### src/rtl/alu_issue.sv
// alu_issue: two-stage issue pipeline (operand register A, result register B) between decoder, ALU and writeback.
// Define ALU_ISSUE_WORD_OPS_EN to compile in RV64 W-operation operand/result handling.
module alu_issue (
    input  logic        clk_i,
    input  logic        reset_i,
    input  logic        dec_valid_i,
    output logic        dec_ready_o,
    input  logic [3:0]  dec_op_i,
    input  logic [63:0] dec_rs1_i,
    input  logic [63:0] dec_rs2_i,
    input  logic [63:0] dec_imm_i,
    input  logic [63:0] dec_pc_i,
    input  logic        dec_sel1_i,
    input  logic        dec_sel2_i,
    input  logic [4:0]  dec_rd_i,
    input  logic        dec_word_i,
    output logic [3:0]  alu_op_o,
    output logic [63:0] alu_in1_o,
    output logic [63:0] alu_in2_o,
    input  logic [63:0] alu_result_i,
    output logic        wb_valid_o,
    input  logic        wb_ready_i,
    output logic [4:0]  wb_rd_o,
    output logic [63:0] wb_data_o
);
    localparam logic [3:0] ALU_SLL = 4'd2;
    localparam logic [3:0] ALU_SRL = 4'd6;
    localparam logic [3:0] ALU_SRA = 4'd7;
`ifdef ALU_ISSUE_WORD_OPS_EN
    localparam bit WORD_OPS = 1'b1;
`else
    localparam bit WORD_OPS = 1'b0;
`endif
    logic        a_valid, b_valid, a_word, a_adv, dec_fire, w, shift;
    logic [3:0]  a_op;
    logic [4:0]  a_rd, b_rd;
    logic [63:0] a_in1, a_in2, b_data, op1, op2, in1_n, in2_n, res_n;
    always_comb begin
        a_adv    = a_valid & (~b_valid | wb_ready_i);
        dec_fire = dec_valid_i & dec_ready_o;
        op1      = dec_sel1_i ? dec_pc_i : dec_rs1_i;
        op2      = dec_sel2_i ? dec_imm_i : dec_rs2_i;
        w        = WORD_OPS & dec_word_i;
        shift    = (dec_op_i == ALU_SLL) | (dec_op_i == ALU_SRL) | (dec_op_i == ALU_SRA);
        // W shifts see a 32-bit value: SRL must not shift in the upper half, others sign-extend
        in1_n    = !w ? op1 : (dec_op_i == ALU_SRL) ? {32'b0, op1[31:0]} : {{32{op1[31]}}, op1[31:0]};
        in2_n    = (w && shift) ? {op2[63:6], 1'b0, op2[4:0]} : op2;
        res_n    = (a_rd == 5'd0) ? 64'd0 : a_word ? {{32{alu_result_i[31]}}, alu_result_i[31:0]} : alu_result_i;
    end
    assign dec_ready_o = ~a_valid | a_adv;
    assign alu_op_o    = a_op;
    assign alu_in1_o   = a_in1;
    assign alu_in2_o   = a_in2;
    assign wb_valid_o  = b_valid;
    assign wb_rd_o     = b_rd;
    assign wb_data_o   = b_data;
    always_ff @(posedge clk_i) begin
        if (reset_i) begin
            a_valid <= 1'b0;
            b_valid <= 1'b0;
            b_rd    <= 5'd0;
            b_data  <= 64'd0;
        end else begin
            if (dec_ready_o) a_valid <= dec_valid_i;
            b_valid <= a_adv | (b_valid & ~wb_ready_i);
            if (a_adv) begin
                b_rd   <= a_rd;
                b_data <= res_n;
            end
        end
    end
    always_ff @(posedge clk_i) begin
        if (dec_fire) begin
            a_op   <= dec_op_i;
            a_in1  <= in1_n;
            a_in2  <= in2_n;
            a_rd   <= dec_rd_i;
            a_word <= w;
        end
    end
endmodule
### config.mk
export PLATFORM = asap7
export DESIGN_NAME = alu_issue
export DESIGN_NICKNAME = d
export VERILOG_FILES = /design/src/rtl/alu_issue.sv
export SDC_FILE = /design/constraint.sdc
export NUM_CORES = 1
export LEC_CHECK = 0
export BUFFER_PORTS_ARGS = -buffer_cell BUFx4_ASAP7_75t_R
export CORE_MARGIN = 1
export CORE_UTILIZATION = 40
export CORNER = TC
export DETAILED_ROUTE_END_ITERATION = 10
export GPL_ROUTABILITY_DRIVEN = 0
export PLACE_DENSITY = 0.75
export SYNTH_ARGS = -nofsm -noshare
export SYNTH_HDL_FRONTEND = slang
export SYNTH_SLANG_ARGS = --single-unit
export TNS_END_PERCENT = 10
### constraint.sdc
# times in ps, capacitances in fF
create_clock -name clk_i -period 340 [get_ports clk_i]
set_clock_uncertainty 10 [all_clocks]
set_input_delay 68 -clock clk_i [delete_from_list [all_inputs] [get_ports clk_i]]
set_output_delay 68 -clock clk_i [all_outputs]
set_load 5 [all_outputs]
* Yosys cells after proc, flatten, opt, wreduce, memory -nomap -nowiden
Index checks and enable logic that the tools add are counted.
** Storage, ports and cells
- Output and inout port bits :: 203
- Word-level logic and storage cells :: 21
- Flip-flop bits (word level) :: 208
- Input port bits :: 336
** Cells by class
- Reduce and logical (&&, ||, !) cells :: 1
- Muxes and demuxes :: 3
- Bitwise gates (word level) :: 9
** Operators with widths (number)
- $mux 64 :: 3
- $logic_not 5->1 :: 1
- $and 1x1->1 :: 3
- $not 1->1 :: 3
- $or 1x1->1 :: 3

* Depth between registers and ports, before layout
Gate-level depths: netlist of run 1.
- Depth after elaboration :: 5
- Depth in mapped cells :: 7
- Depth with buffers taken out :: 3

* Worst setup path before layout of run 1
Ideal clock, no wire load.
- Kind :: input port to flip-flop
- Start :: input reset_i
- End :: register b_data[10] (netlist: wb_data_o[10])
- Setup slack :: 91.4 ps
- Arrival :: 217.7 ps
- Stages :: 5
- Cell sequence :: BUFx2 > OR4x1 > BUFx3 > BUFx4f > OAI22x1
** RTL lines
- from (decl) :: line 5 : input logic reset_i,
- to (signal assigned) :: line 68 : b_data <= res_n;
- to (decl) :: line 37 : logic [63:0] a_in1, a_in2, b_data, op1, op2, in1_n, in2_n, res_n;

* Worst setup path after layout of run 1
- Start :: register b_valid (netlist: wb_valid_o)
- End :: output dec_ready_o
** Between the ends
- Cells in the longest elaborated chain, start to end :: 4
** Ends and longest elaborated chain
- from (decl) :: line 34 : logic a_valid, b_valid, a_word, a_adv, dec_fire, w, shift;
- from (signal assigned) :: line 65 : b_valid <= a_adv | (b_valid & ~wb_ready_i);
- $not 1->1 :: line 39 : a_adv = a_valid & (~b_valid | wb_ready_i);
- $or 1x1->1 :: line 39
- $and 1x1->1 :: line 39
- $or 1x1->1 :: line 50 : assign dec_ready_o = ~a_valid | a_adv;
- to (decl) :: line 7 : output logic dec_ready_o,
Every way passes these cells.

==> flow_summary_export.csv, run 1 <==
group,metric,value,unit
floorplan,die-area,429.0,sq um
logic_synthesis,yosysUniqueCellTypes,22,
power_and_ir_drop,pwr-share-clk,0.278,
sta,timing.final.crit_period,322.1,ps
job,drv_cap,0,
drt,vias,12630,
power_and_ir_drop,power,2.054,mW
logic_synthesis,netlist_area,140.1,sq um
logic_synthesis,yosys_warnings,1,
sta,slew_viol_final,0,
clock_network,cts-root-buf,"BUFx4",
logic_synthesis,yosys.area_share.xor_xnor,0,
logic_synthesis,synth_nets,1501,
drt,viasPerCell,6.187,
setup_path,end_kind,"primary output",
clock_network,cts_buffers,26,
global_routing,track_usage,0.1134,
clock_network,cts_tree,"built",
drt,dr.pass1.iters,4,
sta,finalSetupViolations,0,
sta,rsz0062_at_grt,"false",
placed_design,dpl.cell_count,1796,
placed_design,dpl-instance-area,195.0,sq um
sta,finalCritPeriodShare,0.9475,
status,outcome,"complete, no violations",
sta,hold_viol,0,
drt,wl,4269,um
cells_and_area,fillers,1622,
setup_path,worstSetupPathType,"flip-flop to primary output",
floorplan,die_width,20.71,um
power_and_ir_drop,seq_power_share,0.422,
global_routing,grt.overflow.total,0,
setup_path,crit_required,262,ps
cells_and_area,fin_util,0.6198,
drt,postRouteAntennaNets,0,
floorplan,rows,69,
logic_synthesis,ys.flop_type,"DFFHQNx1",
clock_network,path_clk_slew,16,ps
power_and_ir_drop,p_sw,615.6,uW
logic_synthesis,synth_simple_gate_area_share,0.09065,
drt,drc,0,
power_and_ir_drop,swShare,0.2997,
cells_and_area,seq_area,60.67,sq um
drt,drt-wirelength-per-cell,2.092,um
cells_and_area,area_delta_synth_final,54.02,%
power_and_ir_drop,max-vdd-ir-drop,2742,uV
cells_and_area,fin_cells,2041,
global_routing,grt_pass1_vias,11900,
power_and_ir_drop,combPwrFrac,0.300,
sta,whs,6.053,ps
sta,worst_slack,17.87,ps
power_and_ir_drop,p_per_area,9519,nW/um^2
placed_design,dpl_worst_slack,37.44,ps
global_routing,grt_max_degree,86,
setup_path,crit_chain,"OR3x1 -> BUFx4f",
clock_network,clk_latency,97,ps
floorplan,initial_core_util,0.4024,
sta,tightest_slew,144.7,ps
placed_design,port_buffers,537,
logic_synthesis,synth_comb_area_leader,"compound AO/OA/AOI/OAI gates",
logic_synthesis,post_synth.cell_area_avg,0.1202,sq um
cells_and_area,final_nets,2224,
logic_synthesis,synth_fa_ha_area_frac,0,
floorplan,core_area,348.1,sq um
logic_synthesis,synthCells,1165,
clock_network,clockBufferDepth,3,
setup_path,critPathBufInv,1,
clock_network,clkSinkCount,208,
setup_path,crit_family,"flip-flops",
cells_and_area,drive_gt1_frac,0.5018,
sta,tns,0,ps
setup_path,cp_max_fo,5,
power_and_ir_drop,p_int,1.438,mW
placed_design,hpwlAfterDp,3169,um
sta,max_freq,3104,MHz
setup_path,crit_path_top_delay_cell,"DFFHQNx1",
global_routing,grt_pass1_wl,6250,um
floorplan,die_h,20.71,um
setup_path,start_kind,"flip-flop",
drt,drt_iter0_markers,141,
power_and_ir_drop,p_leak,194.4,nW
clock_network,h-tree-depth,1,
logic_synthesis,synth_compound_area_frac,0.2991,
worst_hold_path,hp-class,"primary input to flip-flop",
cells_and_area,multiInputGateArea,54.62,sq um
floorplan,pin_count,539,
logic_synthesis,yosysSeqAreaShare,0.4330,
setup_path,arrival,244,ps
sta,relSlewSlack,0.5477,
cells_and_area,final_area,215.8,sq um
logic_synthesis,synth_seq_cells,208,
cells_and_area,num_antenna_cells,0,
setup_path,slowest_delay,67,ps
logic_synthesis,async_flop_share,0,
[per-layer routing]
metal  global-route usage  up-vias  wire length (um)
M1                      -     5031                 -
M5                0.05896        6               356
M2                 0.2303     6229              1356
M7                      0        -                 0
M6                      0        2                 0
M4                0.07298      340               717
M3                 0.2022     1020              1838
[cells in the mapped netlist, types with 3 or more instances]
master / number / area (sq um)
AOI211x1: 5 / 0.8748
BUFx4f: 6 / 0.6998
NOR2x1: 6 / 0.5249
NAND2x1: 128 / 11.20
BUFx3: 3 / 0.2624
DFFHQNx1: 208 / 60.65
OAI22x1: 64 / 9.331
BUFx2: 53 / 3.864
BUFx12f: 8 / 2.100
AND2x2: 5 / 0.4374
AOI21x1: 130 / 15.16
OA211x2: 128 / 14.93
BUFx6f: 4 / 0.5832
AO21x1: 10 / 0.8748
INVx1: 396 / 17.32
OA21x2: 5 / 0.5103
[layout by cell type, fill, tap and decap left out, drive strengths merged, types with 5 or more instances in the layout]
cell type	n
AND2	5
AO21	10
AOI21	130
AOI211	5
BUF	812
DFFHQN	208
INV	396
NAND2	129
NOR2	6
OA21	5
OA211	128
OAI22	64
[power by group through the flow]
stage	logic, mW	registers (mW)	clock network [mW]
after floorplan	0.329	0.881	0
after global placement	0.572	0.886	0
after detailed placement	0.575	0.887	0
after CTS	0.601	0.866	0.578
after global routing	0.640	0.869	0.603
final	0.617	0.866	0.571
[kinds of logic (layout without fill, tap and decap cells)]
logic type / after synthesis / after routing
buffers and inverters: 470 / 1208
and+or+nand+nor: 144 / 144
DFF: 208 / 208
AOI/OAI and AO/OA: 343 / 343
[sequential cells by signal (all words and copies together) (netlist names)]
name	count
alu_in1_o	64
wb_valid_o	1
wb_data_o	64
a_rd	5
wb_rd_o	5
alu_in2_o	64
alu_op_o	4
a_valid	1
[worst min-delay path, delay by kind of cell]
family | cells | cell delay, ps
AOI/OAI and AO/OA | 2 | 32
buffers and inverters | 2 | 28
[what timing repair did]
item	CTS	global route
cloned	0	0
endpoints found under the hold margin	79	65
hold buffers	122	78
setup buffers	1	1
setup endpoints to repair	1	1
resized for setup	1	1
pin swaps	0	1
[layout make-up]
cell class / instances / area share
inverters: 396 / 0.08028
repair buffers: 769 / 0.3392
well taps: 138 / 0.01865
clock buffers: 43 / 0.02750
multi-input cells: 487 / 0.2531
flip-flops and latches: 208 / 0.2812
[final timing paths]
kind	startpoint	endpoint	slack, ps	cells after the start
setup / recovery	wb_valid_o	dec_ready_o	18	2
hold / removal	dec_rs2_i[12]	alu_in2_o[12]	6	4
setup reg to reg	a_valid	alu_in2_o[15]	23	6
hold reg to reg	alu_in1_o[10]	alu_in1_o[10]	42	1
No activity file was read; power rests on OpenSTA's default activity.
==> run 2: changes to the inputs <==
==> constraint.sdc (replaced) <==
# times in ps, capacitances in fF
create_clock -name clk_i -period 350 [get_ports clk_i]
set_clock_uncertainty 10 [all_clocks]
set_input_delay 35 -clock clk_i [delete_from_list [all_inputs] [get_ports clk_i]]
set_output_delay 35 -clock clk_i [all_outputs]
set_load 5 [all_outputs]
==> run 2 against run 1 <==
Net effect: sequential share of layout area is 4.9 points lower; sequential cell count stayed put; final area is 21% higher; non-clock buffer count is 604 higher; global-route usage is 2.2 points higher; core utilization is 13 points higher; first-iteration DRC count is 94% higher; critical path depth is 3 higher; sequential power is 2.4% lower; wire length is 37% higher; register-to-register slack worse by 16 ps; cell count is 30% higher; largest cell class unchanged.
==> flow_summary_export.csv, run 2 (same netlist as run 1, synthesis figures left out) <==
group,metric,value,unit
sta,finalCritPeriodShare,0.9814,
floorplan,initial_core_util,0.4024,
sta,max_freq,2911,MHz
cells_and_area,fin_util,0.7494,
drt,drt-wirelength-per-cell,2.207,um
setup_path,crit_required,425,ps
setup_path,crit_path_top_delay_cell,"DFFHQNx1",
drt,drc,0,
setup_path,start_kind,"flip-flop",
clock_network,h-tree-depth,1,
sta,rsz0062_at_grt,"false",
cells_and_area,layout_common_cells,"BUFx2 (821), BUFx4 (540), INVx1 (396)",
drt,viasPerCell,6.193,
floorplan,rows,69,
global_routing,grt.overflow.total,0,
power_and_ir_drop,p_leak,241.1,nW
setup_path,end_kind,"flip-flop",
power_and_ir_drop,p_per_area,8711,nW/um^2
drt,vias,16430,
sta,slew_viol_final,0,
clock_network,cts_buffers,27,
clock_network,clockBufferDepth,3,
cells_and_area,final_area,260.9,sq um
drt,wl_m3,2907,um
cells_and_area,final_nets,2829,
floorplan,die_h,20.71,um
cells_and_area,fin_cells,2652,
setup_path,reg2reg_from,"wb_valid_o",
worst_hold_path,min_to,"alu_in1_o[19]",
sta,tightest_slew,216.4,ps
sta,relSlewSlack,0.3239,
clock_network,cts-root-buf,"BUFx4",
drt,dr.pass1.iters,4,
cells_and_area,fillers,1206,
clock_network,path_clk_slew,17,ps
cells_and_area,num_antenna_cells,0,
clock_network,cts_resized,0,
placed_design,dpl.cell_count,1788,
floorplan,core_area,348.1,sq um
clock_network,clk_latency,100,ps
status,outcome,"complete, no violations",
setup_path,crit_family,"simple AND/OR/NAND/NOR gates",
setup_path,r2r_end,"wb_data_o[55]",
cells_and_area,drive_gt1_frac,0.6225,
clock_network,clkSinkCount,208,
setup_path,rrSetupSlack,7,ps
placed_design,dpl-instance-area,194.2,sq um
power_and_ir_drop,power,2.272,mW
global_routing,track_usage,0.1354,
setup_path,cp_max_fo,64,
global_routing,grt_pass1_vias,13900,
sta,tns,0,ps
sta,whs,3.294,ps
worst_hold_path,min_path_cells,6,
setup_path,worst-path-stages,5,
setup_path,critPathBufInv,2,
job,drv_cap,0,
setup_path,worstSetupPathType,"flip-flop to flip-flop",
placed_design,dpl_worst_slack,71.85,ps
global_routing,grt_max_degree,65,
floorplan,pin_count,539,
setup_path,crit_chain,"NOR2x1 -> OR4x1 -> BUFx10 -> OAI22x1 -> BUFx2",
drt,drt_iter0_markers,274,
worst_hold_path,min_from,"dec_pc_i[19]",
drt,postRouteAntennaNets,0,
drt,m2_length,1596,um
floorplan,die-area,429.0,sq um
setup_path,arrival,419,ps
setup_path,ff2ff_path_depth,5,
placed_design,hpwlAfterDp,3152,um
setup_path,slowest_delay,68,ps
cells_and_area,area_delta_synth_final,86.22,%
sta,worst_slack,6.527,ps
sta,hold_viol,0,
drt,m4_wirelength,900,um
power_and_ir_drop,max-vdd-ir-drop,3341,uV
cells_and_area,final_common_cell,"BUFx2",
placed_design,port_buffers,537,
clock_network,cts_tree,"built",
sta,timing.final.crit_period,343.5,ps
sta,finalSetupViolations,0,
global_routing,grt_pass1_wl,7389,um
floorplan,die_width,20.71,um
worst_hold_path,hp-class,"primary input to flip-flop",
drt,wl,5854,um
[run 2: worst max-delay path by stage]
| stage | from | end |
|---|---|---|
| 2_1_floorplan | wb_valid_o | wb_data_o[10] |
| 3_3_place_gp | a_valid | wb_data_o[41] |
| 3_5_place_dp | dec_sel1_i | alu_in1_o[43] |
| 4_1_cts | a_valid | dec_ready_o |
| 5_1_grt | a_valid | alu_in1_o[43] |
| 6_report | wb_valid_o | wb_data_o[55] |
[run 2: layout make-up]
class | count | area, sq um | share of cell area
clock buffer | 49 | 7.290 | 0.02795
clock inverter | 1 | 0.07290 | 0.0002795
inverter | 396 | 17.32 | 0.06640
multi-input combinational | 487 | 54.62 | 0.2094
sequential | 208 | 60.65 | 0.2325
tap | 138 | 4.024 | 0.01543
timing repair buffer | 1373 | 116.9 | 0.4481
[run 2: power by group]
group / switching, mW / internal (mW)
combinational: 0.351 / 0.417
clock: 0.275 / 0.384
sequential: 0.0561 / 0.789
total: 0.682 / 1.59
[run 2: what timing repair did]
action	4_1_cts	5_1_grt
hold buffers	371	443
endpoints found under the hold margin	208	117
setup buffers	0	0
[run 2: worst reg2reg max path, stage by stage (launching register included)]
cell and delay (ps):
DFFHQNx1 68, NOR2x1 36, OR4x1 48, BUFx10 34, OAI22x1 102, BUFx2 31
[run 2: per-layer routing]
layer | GRT usage | vias to the layer above | share of wire
M1 | - | 6247 | -
M2 | 0.2480 | 8268 | 0.27
M3 | 0.2717 | 1486 | 0.50
M4 | 0.08309 | 422 | 0.15
M5 | 0.06423 | 2 | 0.077
M6 | 0 | 0 | 0
M7 | 0 | - | 0
==> run 3: changes to the inputs <==
--- a/config.mk
+++ b/config.mk
@@ -6,12 +6,12 @@
 export NUM_CORES = 1
 export LEC_CHECK = 0
 export BUFFER_PORTS_ARGS = -buffer_cell BUFx4_ASAP7_75t_R
-export CORE_MARGIN = 1
-export CORE_UTILIZATION = 40
+export CORE_MARGIN = 2.5
+export CORE_UTILIZATION = 35
 export CORNER = TC
 export DETAILED_ROUTE_END_ITERATION = 10
 export GPL_ROUTABILITY_DRIVEN = 0
-export PLACE_DENSITY = 0.75
+export PLACE_DENSITY = 0.7
 export SYNTH_ARGS = -nofsm -noshare
 export SYNTH_HDL_FRONTEND = slang
 export SYNTH_SLANG_ARGS = --single-unit
==> constraint.sdc (replaced) <==
# times in ps, capacitances in fF
create_clock -name clk_i -period 290 [get_ports clk_i]
set_clock_uncertainty 10 [all_clocks]
set_input_delay 29 -clock clk_i [delete_from_list [all_inputs] [get_ports clk_i]]
set_output_delay 29 -clock clk_i [all_outputs]
set_load 5 [all_outputs]
==> run 3 against run 2 <==
Net effect: the run now ends with negative hold slack unresolved; critical path depth unchanged; largest power group unchanged; non-clock buffer count increased by 26; critical endpoint is now wb_data_o[50]; core utilization decreased by 7.8 points; sequential share of layout area decreased by 0.25 points; wire length increased by 10%; first-iteration DRC count increased by 16%; clock power increased by 19%; cell count increased by 1.3%; critical path type unchanged; worst setup slack got worse by 5.8 ps; sequential power increased by 21%.
==> flow_summary_export.csv, run 3 (same netlist as run 1, synthesis figures left out) <==
group,metric,value,unit
clock_network,cts_buffers,27,
placed_design,dpl.cell_count,1810,
setup_path,start_kind,"flip-flop",
sta,finalCritPeriodShare,0.9974,
power_and_ir_drop,p_leak,244.7,nW
power_and_ir_drop,p_per_area,10290,nW/um^2
global_routing,grt_max_degree,52,
drt,drc,0,
setup_path,arrival,372,ps
cells_and_area,final_common_cell,"BUFx2",
floorplan,pin_count,539,
global_routing,track_usage,0.1023,
clock_network,path_clk_slew,17,ps
global_routing,grt.overflow.total,0,
setup_path,end_kind,"flip-flop",
clock_network,cts_tree,"built",
sta,tightest_slew,99.68,ps
floorplan,rows,73,
cells_and_area,final_nets,2855,
cells_and_area,fin_cells,2686,
placed_design,port_buffers,537,
cells_and_area,fin_util,0.6716,
job,drv_cap,0,
cells_and_area,drive_gt1_frac,0.6264,
setup_path,crit_required,373,ps
power_and_ir_drop,max-vdd-ir-drop,4289,uV
cells_and_area,num_antenna_cells,0,
clock_network,clk_latency,104,ps
clock_network,h-tree-depth,1,
floorplan,die-area,625.3,sq um
floorplan,core_area,392.7,sq um
sta,timing.final.crit_period,289.2,ps
worst_hold_path,min_path_cells,4,
setup_path,cp_max_fo,29,
sta,finalSetupViolations,0,
drt,postRouteAntennaNets,0,
drt,wl,6447,um
cells_and_area,area_delta_synth_final,88.28,%
global_routing,grt_pass1_wl,7895,um
drt,vias,16400,
clock_network,cts-root-buf,"BUFx4",
worst_hold_path,hp-class,"primary input to flip-flop",
global_routing,grt_pass1_vias,13380,
floorplan,die_width,25.01,um
sta,whs,-35.03,ps
sta,rsz0062_at_grt,"true",
sta,hold_viol,112,
status,outcome,"complete, but fails checks",
drt,viasPerCell,6.105,
drt,drt-wirelength-per-cell,2.400,um
status,violations,"negative hold slack",
sta,slew_viol_final,0,
power_and_ir_drop,power,2.714,mW
floorplan,die_h,25.01,um
drt,dr.pass1.iters,5,
placed_design,hpwlAfterDp,4011,um
sta,max_freq,3457,MHz
sta,relSlewSlack,0.6885,
setup_path,worstSetupPathType,"flip-flop to flip-flop",
placed_design,dpl-instance-area,196.0,sq um
cells_and_area,layout_common_cells,"BUFx2 (832), BUFx4 (540), INVx1 (396)",
setup_path,ff2ff_path_depth,5,
floorplan,initial_core_util,0.3567,
cells_and_area,final_area,263.8,sq um
drt,drt_iter0_markers,317,
clock_network,clkSinkCount,208,
clock_network,clockBufferDepth,3,
## run 3: cell count changes in the layout (fill, tap and decap cells not counted)
| cell | previous run | this run |
|---|---|---|
| BUFx2 | 821 | 832 |
| BUFx3 | 10 | 17 |
| BUFx12f | 0 | 1 |
| BUFx24 | 0 | 1 |
| BUFx6f | 10 | 20 |
| INVx6 | 0 | 1 |
| INVx5 | 0 | 1 |
| BUFx4f | 9 | 8 |
| BUFx10 | 8 | 3 |
## run 3: final cells by class
type	count	area [sq um]
Tap cell	146	4.257
Clock buffer	47	6.940
Multi-Input combinational cell	487	54.62
Timing Repair Buffer	1399	119.7
Inverter	396	17.32
Fill cell	1458	129.0
Clock inverter	3	0.2916
Sequential cell	208	60.65
## run 3: through the flow
stage	TNS [ps]	hold WS [ps]	worst slack [ps]
final	0	-35.03	0.7569
after global routing	-15.80	-43.53	-3.141
after CTS	0	-43.32	5.953
after detailed placement	0	42.06	32.88
after global placement	0	42.17	34.49
after floorplan	0	22.74	45.56
## run 3: final timing paths
path | startpoint | slack (ps) | to
max | wb_valid_o | 0.8 | wb_data_o[50]
min reg2reg | alu_in2_o[58] | 42 | alu_in2_o[58]
max reg2reg | wb_valid_o | 0.8 | wb_data_o[50]
min | dec_pc_i[51] | -35 | alu_in1_o[51]
## run 3: power breakdown
group	switching (mW)	internal (mW)	leakage (nW)	total (mW)
Combinational	0.421	0.491	188	0.912
Clock	0.338	0.446	9.48	0.784
Sequential	0.0670	0.951	47.2	1.02
## run 3: routing by layer
layer / wire length, um / vias up / global-route usage
M4: 1164 / 328 / 0.09007
M3: 2915 / 1392 / 0.1805
M5: 565 / 6 / 0.05923
M7: 0 / - / 0
M1: - / 6299 / -
M2: 1800 / 8368 / 0.1805
M6: 0 / 4 / 0
## run 3: critical path, stage by stage, from the launching register on
cell      delay [ps]
DFFHQNx1          69
NOR2x1            35
OR4x1             54
BUFx6f            39
OAI22x1           28
BUFx2             25
## run 3: timing repair
item                                   in CTS  in global routing
endpoints found under the hold margin     208                139
gates resized for setup                     1                  6
setup buffers                               3                  0
hold buffers                              375                448
pin swaps                                   1                  1
setup endpoints to repair                   1                 21
